## src/rtl/data_memory_controller_pkg.sv

```systemverilog
// Shared GPU data-memory types and the per-channel FSM state encoding used by
// the data memory controller.
package data_memory_controller_pkg;

   localparam int DATA_WIDTH = 16;
   localparam int ADDR_WIDTH = 8;

   typedef logic [DATA_WIDTH-1:0] data_t;
   typedef logic [ADDR_WIDTH-1:0] data_memory_address_t;

   typedef enum logic [2:0] {
      IDLE,
      READ_WAITING,
      WRITE_WAITING,
      READ_RELAYING,
      WRITE_RELAYING
   } mem_channel_state_t;

endpackage

```

## src/rtl/data_memory_controller_memory_channel.sv

```systemverilog
// One external memory channel: latches a granted lane request, holds it on the
// memory port until accepted, then relays completion until the lane lets go.
module memory_channel
   import data_memory_controller_pkg::*;
#(
   parameter int LANE_W = 5
) (
   input  logic                 clk,
   input  logic                 rst_n,
   input  logic                 grant_i,
   input  logic                 grant_read_i,
   input  logic [LANE_W-1:0]    grant_lane_i,
   input  data_memory_address_t grant_read_addr_i,
   input  data_memory_address_t grant_write_addr_i,
   input  data_t                grant_write_data_i,
   input  logic                 owner_read_valid_i,
   input  logic                 owner_write_valid_i,
   output logic                 idle_o,
   output logic                 release_o,
   output logic [LANE_W-1:0]    owner_o,
   output logic                 mem_read_valid_o,
   output data_memory_address_t mem_read_address_o,
   input  logic                 mem_read_ready_i,
   input  data_t                mem_read_data_i,
   output logic                 mem_write_valid_o,
   output data_memory_address_t mem_write_address_o,
   output data_t                mem_write_data_o,
   input  logic                 mem_write_ready_i,
   output logic                 relay_read_o,
   output logic                 relay_write_o,
   output data_t                read_data_o
);

   mem_channel_state_t   state_q;
   logic [LANE_W-1:0]    owner_q;
   data_memory_address_t addr_q;
   data_t                wdata_q;
   data_t                rdata_q;
   logic                 mem_rv_q;
   logic                 mem_wv_q;
   logic                 relay_r_q;
   logic                 relay_w_q;

   // NOTE: sequential state uses non-blocking assignments so every register
   // samples pre-edge values; datapath registers are reset too so the address
   // and data outputs are defined zero straight out of reset.
   always_ff @(posedge clk or negedge rst_n) begin
      if (!rst_n) begin
         state_q   <= IDLE;
         owner_q   <= '0;
         addr_q    <= '0;
         wdata_q   <= '0;
         rdata_q   <= '0;
         mem_rv_q  <= 1'b0;
         mem_wv_q  <= 1'b0;
         relay_r_q <= 1'b0;
         relay_w_q <= 1'b0;
      end else begin
         case (state_q)
            IDLE: begin
               if (grant_i) begin
                  owner_q <= grant_lane_i;
                  if (grant_read_i) begin
                     addr_q   <= grant_read_addr_i;
                     mem_rv_q <= 1'b1;
                     state_q  <= READ_WAITING;
                  end else begin
                     addr_q   <= grant_write_addr_i;
                     wdata_q  <= grant_write_data_i;
                     mem_wv_q <= 1'b1;
                     state_q  <= WRITE_WAITING;
                  end
               end
            end
            READ_WAITING: begin
               if (mem_read_ready_i) begin
                  mem_rv_q  <= 1'b0;
                  rdata_q   <= mem_read_data_i;
                  relay_r_q <= 1'b1;
                  state_q   <= READ_RELAYING;
               end
            end
            WRITE_WAITING: begin
               if (mem_write_ready_i) begin
                  mem_wv_q  <= 1'b0;
                  relay_w_q <= 1'b1;
                  state_q   <= WRITE_RELAYING;
               end
            end
            READ_RELAYING: begin
               if (!owner_read_valid_i) begin
                  relay_r_q <= 1'b0;
                  state_q   <= IDLE;
               end
            end
            WRITE_RELAYING: begin
               if (!owner_write_valid_i) begin
                  relay_w_q <= 1'b0;
                  state_q   <= IDLE;
               end
            end
            default: state_q <= IDLE;
         endcase
      end
   end

   assign idle_o    = (state_q == IDLE);
   assign release_o = ((state_q == READ_RELAYING)  && !owner_read_valid_i) ||
                      ((state_q == WRITE_RELAYING) && !owner_write_valid_i);
   assign owner_o   = owner_q;

   // Address/data are only presented while the matching request is outstanding.
   assign mem_read_valid_o    = mem_rv_q;
   assign mem_read_address_o  = mem_rv_q ? addr_q : '0;
   assign mem_write_valid_o   = mem_wv_q;
   assign mem_write_address_o = mem_wv_q ? addr_q : '0;
   assign mem_write_data_o    = mem_wv_q ? wdata_q : '0;

   assign relay_read_o  = relay_r_q;
   assign relay_write_o = relay_w_q;
   assign read_data_o   = relay_r_q ? rdata_q : '0;

endmodule

```

## src/rtl/data_memory_controller.sv

```systemverilog
// Arbitrates per-lane data-memory requests onto NUM_CHANNELS memory channels
// with fixed lowest-lane priority and a lane_busy ownership mask.
module data_memory_controller
   import data_memory_controller_pkg::*;
#(
   parameter int NUM_CONSUMERS = 32,
   parameter int NUM_CHANNELS  = 4
) (
   input  logic                       clk,
   input  logic                       reset,
   input  logic [NUM_CONSUMERS-1:0]   consumer_read_valid,
   input  data_memory_address_t       consumer_read_address  [NUM_CONSUMERS],
   output logic [NUM_CONSUMERS-1:0]   consumer_read_ready,
   output data_t                      consumer_read_data     [NUM_CONSUMERS],
   input  logic [NUM_CONSUMERS-1:0]   consumer_write_valid,
   input  data_memory_address_t       consumer_write_address [NUM_CONSUMERS],
   input  data_t                      consumer_write_data    [NUM_CONSUMERS],
   output logic [NUM_CONSUMERS-1:0]   consumer_write_ready,
   output logic [NUM_CHANNELS-1:0]    mem_read_valid,
   output data_memory_address_t       mem_read_address       [NUM_CHANNELS],
   input  logic [NUM_CHANNELS-1:0]    mem_read_ready,
   input  data_t                      mem_read_data          [NUM_CHANNELS],
   output logic [NUM_CHANNELS-1:0]    mem_write_valid,
   output data_memory_address_t       mem_write_address      [NUM_CHANNELS],
   output data_t                      mem_write_data         [NUM_CHANNELS],
   input  logic [NUM_CHANNELS-1:0]    mem_write_ready
);

   localparam int LANE_W = (NUM_CONSUMERS > 1) ? $clog2(NUM_CONSUMERS) : 1;

   logic [NUM_CONSUMERS-1:0] lane_busy_q, lane_busy_d;
   logic [NUM_CONSUMERS-1:0] taken;
   logic [NUM_CHANNELS-1:0]  chan_idle, chan_release;
   logic [NUM_CHANNELS-1:0]  grant_valid, grant_read;
   logic [NUM_CHANNELS-1:0]  owner_read_valid, owner_write_valid;
   logic [NUM_CHANNELS-1:0]  relay_read, relay_write;
   logic [LANE_W-1:0]        grant_lane [NUM_CHANNELS];
   logic [LANE_W-1:0]        owner      [NUM_CHANNELS];
   data_t                    relay_data [NUM_CHANNELS];

   // Channels claim lanes in index order; `taken` carries claims down the chain.
   // NOTE: every signal written in always_comb gets a default first so no
   // path leaves it unassigned and no latch is inferred.
   always_comb begin
      taken = lane_busy_q;
      for (int c = 0; c < NUM_CHANNELS; c++) begin
         grant_valid[c] = 1'b0;
         grant_read[c]  = 1'b0;
         grant_lane[c]  = '0;
         if (chan_idle[c]) begin
            for (int l = 0; l < NUM_CONSUMERS; l++) begin
               if (!grant_valid[c] && !taken[l] &&
                   (consumer_read_valid[l] || consumer_write_valid[l])) begin
                  grant_valid[c] = 1'b1;
                  grant_read[c]  = consumer_read_valid[l];
                  grant_lane[c]  = LANE_W'(l);
                  taken[l]       = 1'b1;
               end
            end
         end
      end
   end

   always_comb begin
      lane_busy_d = lane_busy_q;
      for (int c = 0; c < NUM_CHANNELS; c++) begin
         if (chan_release[c]) lane_busy_d[owner[c]] = 1'b0;
         if (grant_valid[c])  lane_busy_d[grant_lane[c]] = 1'b1;
      end
   end

   always_ff @(posedge clk or negedge reset) begin
      if (!reset) lane_busy_q <= '0;
      else        lane_busy_q <= lane_busy_d;
   end

   for (genvar c = 0; c < NUM_CHANNELS; c++) begin : g_chan
      assign owner_read_valid[c]  = consumer_read_valid[owner[c]];
      assign owner_write_valid[c] = consumer_write_valid[owner[c]];

      memory_channel #(.LANE_W(LANE_W)) u_channel (
         .clk                 (clk),
         .rst_n               (reset),
         .grant_i             (grant_valid[c]),
         .grant_read_i        (grant_read[c]),
         .grant_lane_i        (grant_lane[c]),
         .grant_read_addr_i   (consumer_read_address[grant_lane[c]]),
         .grant_write_addr_i  (consumer_write_address[grant_lane[c]]),
         .grant_write_data_i  (consumer_write_data[grant_lane[c]]),
         .owner_read_valid_i  (owner_read_valid[c]),
         .owner_write_valid_i (owner_write_valid[c]),
         .idle_o              (chan_idle[c]),
         .release_o           (chan_release[c]),
         .owner_o             (owner[c]),
         .mem_read_valid_o    (mem_read_valid[c]),
         .mem_read_address_o  (mem_read_address[c]),
         .mem_read_ready_i    (mem_read_ready[c]),
         .mem_read_data_i     (mem_read_data[c]),
         .mem_write_valid_o   (mem_write_valid[c]),
         .mem_write_address_o (mem_write_address[c]),
         .mem_write_data_o    (mem_write_data[c]),
         .mem_write_ready_i   (mem_write_ready[c]),
         .relay_read_o        (relay_read[c]),
         .relay_write_o       (relay_write[c]),
         .read_data_o         (relay_data[c])
      );
   end

   // Each lane has at most one owning channel, so the relay fan-in cannot collide.
   always_comb begin
      consumer_read_ready  = '0;
      consumer_write_ready = '0;
      for (int l = 0; l < NUM_CONSUMERS; l++) consumer_read_data[l] = '0;
      for (int c = 0; c < NUM_CHANNELS; c++) begin
         if (relay_read[c]) begin
            consumer_read_ready[owner[c]] = 1'b1;
            consumer_read_data[owner[c]]  = relay_data[c];
         end
         if (relay_write[c]) consumer_write_ready[owner[c]] = 1'b1;
      end
   end

endmodule
```

## config.mk

```make
export PLATFORM = ihp-sg13g2
export DESIGN_NAME = data_memory_controller
export DESIGN_NICKNAME = d
export VERILOG_FILES = /design/src/rtl/data_memory_controller_pkg.sv /design/src/rtl/data_memory_controller_memory_channel.sv /design/src/rtl/data_memory_controller.sv
export SDC_FILE = /design/constraint.sdc
export NUM_CORES = 2
export LEC_CHECK = 0
export ABC_AREA = 1
export BUFFER_PORTS_ARGS = -buffer_cell sg13g2_buf_2
export CAP_MARGIN = 5
export CORE_AREA = 25 25 623 626
export CTS_BUF_LIST = sg13g2_buf_8
export DETAILED_ROUTE_END_ITERATION = 6
export DIE_AREA = 0 0 648 651
export SYNTH_ARGS = -nofsm -noshare
export SYNTH_HDL_FRONTEND = slang
export SYNTH_HIERARCHICAL = 1
export SYNTH_SLANG_ARGS = --single-unit
```

## constraint.sdc

```tcl
create_clock -name clk -period 9.5 [get_ports clk]
set_input_delay 1.9 -clock clk [delete_from_list [all_inputs] [get_ports clk]]
set_output_delay 1.9 -clock clk [all_outputs]
set_load 0.1 [all_outputs]
```

==> flow_summary_export.csv <==
group,metric,value,unit
clock_network,clk_path_buf_depth,3,
power_and_ir_drop,p_switching,22.2,mW
timing,tightest_slew,1.34,ns
worst_setup_path,crit_family,"simple AND/OR/NAND/NOR gates",
worst_setup_path,critPathSlowestCell,"nor2_1",
cells_and_area,layout-drive-gt1-share,0.156,
cells_and_area,mostFrequentLayoutCells,"3053 x nand2_1, 1920 x a22oi_1, 1918 x buf_2, 1660 x buf_1, 977 x o21ai_1",
clock_network,cts.sinks,240,
cells_and_area,layout_commonest_cell,"nand2_1",
die,die_x,648,µm
route,ant_nets,0,
grt,grt_pass1_vias,102388,
clock_network,cts_resized,0,
hold_path,holdCritPathClass,"reg -> reg",
timing,fin_setup_tns,0,ns
route,dr.pass1.iters,6,
power_and_ir_drop,power_frac_seq,0.080,
clock_network,clockRootBuffer,"buf_8",
timing,fin_skew,0.0632,ns
worst_setup_path,crit_top_cell,"nand3_1",
timing,fin_crit_sh,0.894,
worst_setup_path,crit_buf_inv,3,
grt,grtUsageTotal,0.231,
timing,rsz0062_at_grt,"no",
grt,grt_max_degree,9,
worst_setup_path,crit_type,"in -> reg",
clock_network,htreeDepth,3,
power_and_ir_drop,vdd_drop_max,22.1,mV
cells_and_area,fin_nets,15271,
power_and_ir_drop,swShare,0.690,
cells_and_area,syn2layout_area_growth,7.08,%
timing,finalHoldViolations,0,
die,design.core.area,357000,µm²
timing,drv_slew,0,
synthesis,synthesis.nets,14170,
synthesis,yosysWarnings,7,
timing,finalSetupViolCount,0,
cells_and_area,stdcell_count,14187,
synthesis,ys_seq_area_frac,0.0930,
placed_design,routabilityCongestion,0.789,
placed_design,dp.cells,14064,
timing,drv_fanout,0,
grt,grt_busiest_layer,"Metal2",
route,via_per_inst,8.20,
die,die_height,651,µm
timing,timing.hold.ws,0.319,ns
grt,metal2_usage,0.459,
route,wirelength,800000,µm
timing,setup_ws,1.01,ns
grt,grtUsagemetal4,0.0763,
placed_design,place_hpwl,687000,µm
grt,antenna_found_initial,94,
run,maxCapViolations,0,
power_and_ir_drop,powerDensity,237,nW/µm²
timing,slew_headroom,0.466,
synthesis,synthDistinctLibCells,35,
synthesis,synth.avg_cell_area,9.72,µm²
placed_design,io_buffers,1873,
die,taps,0,
clock_network,clock_latency,0.43,ns
die,io_pins,1874,
worst_setup_path,startpoint_type,"input pin",
status,status,"completed",
cells_and_area,post-route-util,0.380,
power_and_ir_drop,finalPower,32.1,mW
power_and_ir_drop,clock_power_share,0.025,
synthesis,ys_ff_latch,240,
die,floorplan.initialDensity,0.355,
power_and_ir_drop,power.leakage,14100,nW
clock_network,post_cts.repair.setup_buffers,0,
route,wl_per_cell,56.4,µm
clock_network,ctsHoldBuffers,0,
synthesis,syn_area,126000,µm²
worst_setup_path,cp-end-kind,"flop",
worst_setup_path,arrival,8.73,ns
grt,grt_pass1_wl,1040000,µm
timing,max_freq,0.118,GHz
timing,period_minus_slack,8.49,ns
worst_setup_path,path_max_fanout,8,
cells_and_area,final_area,135000,µm²
die,die-area,422000,µm²
grt,grt_use_metal3,0.368,
route,drtIter0Drc,20931,
placed_design,dpl-instance-area,134000,µm²
worst_setup_path,slowest_delay,1.00,ns
power_and_ir_drop,combPwrFrac,0.895,
power_and_ir_drop,p_int,9.94,mW
worst_setup_path,cp.required,9.73,ns
clock_network,numCtsBuffers,43,
clock_network,cts.clk_slew.worst_paths,0.04,ns
route,vias,116324,
die,rows,158,
placed_design,dpl_worst_slack,0.887,ns
synthesis,syn_inst,13008,
grt,grt-ovfl-total,0,
route,drcViolationCount,0,
clock_network,cts_tree,"built",
registers in the layout, summed over array words and instances (netlist names):
name                                flops
g_chan.u_channel/relay_read_o           4
g_chan.u_channel/rdata_q               64
g_chan.u_channel/addr_q                32
lane_busy_q                            32
g_chan.u_channel/relay_write_o          4
g_chan.u_channel/owner_o               20
g_chan.u_channel/mem_read_valid_o       4
g_chan.u_channel/wdata_q               64
g_chan.u_channel/state_q               12
g_chan.u_channel/mem_write_valid_o      4
power by group through the flow:
stage               combinational, mW  sequential (mW)  clock, mW
floorplan                        19.3             2.23          0
global placement                 26.9             2.57          0
detailed placement               27.0             2.57          0
CTS                              27.1             2.56      0.764
global route                     29.7             2.58      0.816
finish                           28.7             2.56      0.802
worst paths after layout:
kind	cells past startpoint	start	endpoint	slack [ns]
worst min register to register	1	g_chan[2].u_channel/rdata_q[2]	g_chan[2].u_channel/rdata_q[2]	0.32
max in group asynchronous	8	reset	g_chan[1].u_channel/state_q[2]	5.66
worst max register to register	42	g_chan[0].u_channel/state_q[0]	g_chan[3].u_channel/addr_q[1]	2.12
min in group asynchronous	1	reset	g_chan[0].u_channel/wdata_q[3]	1.73
worst min-delay path	1	g_chan[2].u_channel/rdata_q[2]	g_chan[2].u_channel/rdata_q[2]	0.32
worst max-delay path	43	consumer_read_valid[0]	g_chan[3].u_channel/addr_q[1]	1.01
cell type report:
type / count / area, µm²
Fill cell: 25170 / 221000
Multi-Input combinational cell: 9418 / 87700
Timing Repair Buffer: 3593 / 29700
Sequential cell: 240 / 11800
Inverter: 813 / 4590
Clock buffer: 51 / 1200
Antenna cell: 57 / 310
Clock inverter: 15 / 94.3
logic make-up (layout without fill, tap and decap cells):
logic type | after synthesis | after routing | synth area share
other cells | 0 | 57 | 0
flops | 240 | 240 | 0.0930
compound gates | 4069 | 4069 | 0.341
mux | 148 | 148 | 0.0212
simple gates | 5201 | 5201 | 0.331
buf+inv | 3350 | 4472 | 0.213
metal layers:
| metal | part of all wire | wire length, µm | up-vias |
|---|---|---|---|
| Metal1 | - | - | 46856 |
| Metal2 | 0.34 | 269000 | 51817 |
| Metal3 | 0.42 | 337000 | 14820 |
| Metal4 | 0.19 | 150000 | 2831 |
| Metal5 | 0.056 | 44800 | - |
synth_stat cells:
master / count / area, µm²
nor4_1: 58 / 631
nor3_2: 13 / 212
and2_1: 38 / 345
nand4_1: 314 / 3420
nor4_2: 2 / 43.5
inv_1: 767 / 4170
inv_8: 2 / 36.3
or2_1: 5 / 45.4
a221oi_1: 370 / 5370
inv_4: 16 / 174
buf_1: 2006 / 14600
nand2b_2: 3 / 43.5
buf_2: 214 / 1940
o21ai_1: 977 / 8860
nor2_2: 73 / 795
nand2b_1: 170 / 1540
buf_4: 196 / 2840
nand3_1: 652 / 5910
nor2b_2: 9 / 114
a22oi_1: 1920 / 20800
buf_8: 113 / 2670
mux2_1: 148 / 2690
dfrbpq_1: 240 / 11800
nor2b_1: 57 / 517
a21oi_1: 599 / 5430
nand2_2: 54 / 588
nand3b_1: 45 / 572
a21oi_2: 10 / 145
a21o_1: 193 / 2450
nor3_1: 90 / 816
nor2_1: 562 / 4080
buf_16: 8 / 363
and3_1: 3 / 38.1
inv_2: 28 / 203
nand2_1: 3053 / 22200
Note: power is estimated with default switching activity, not from simulation.
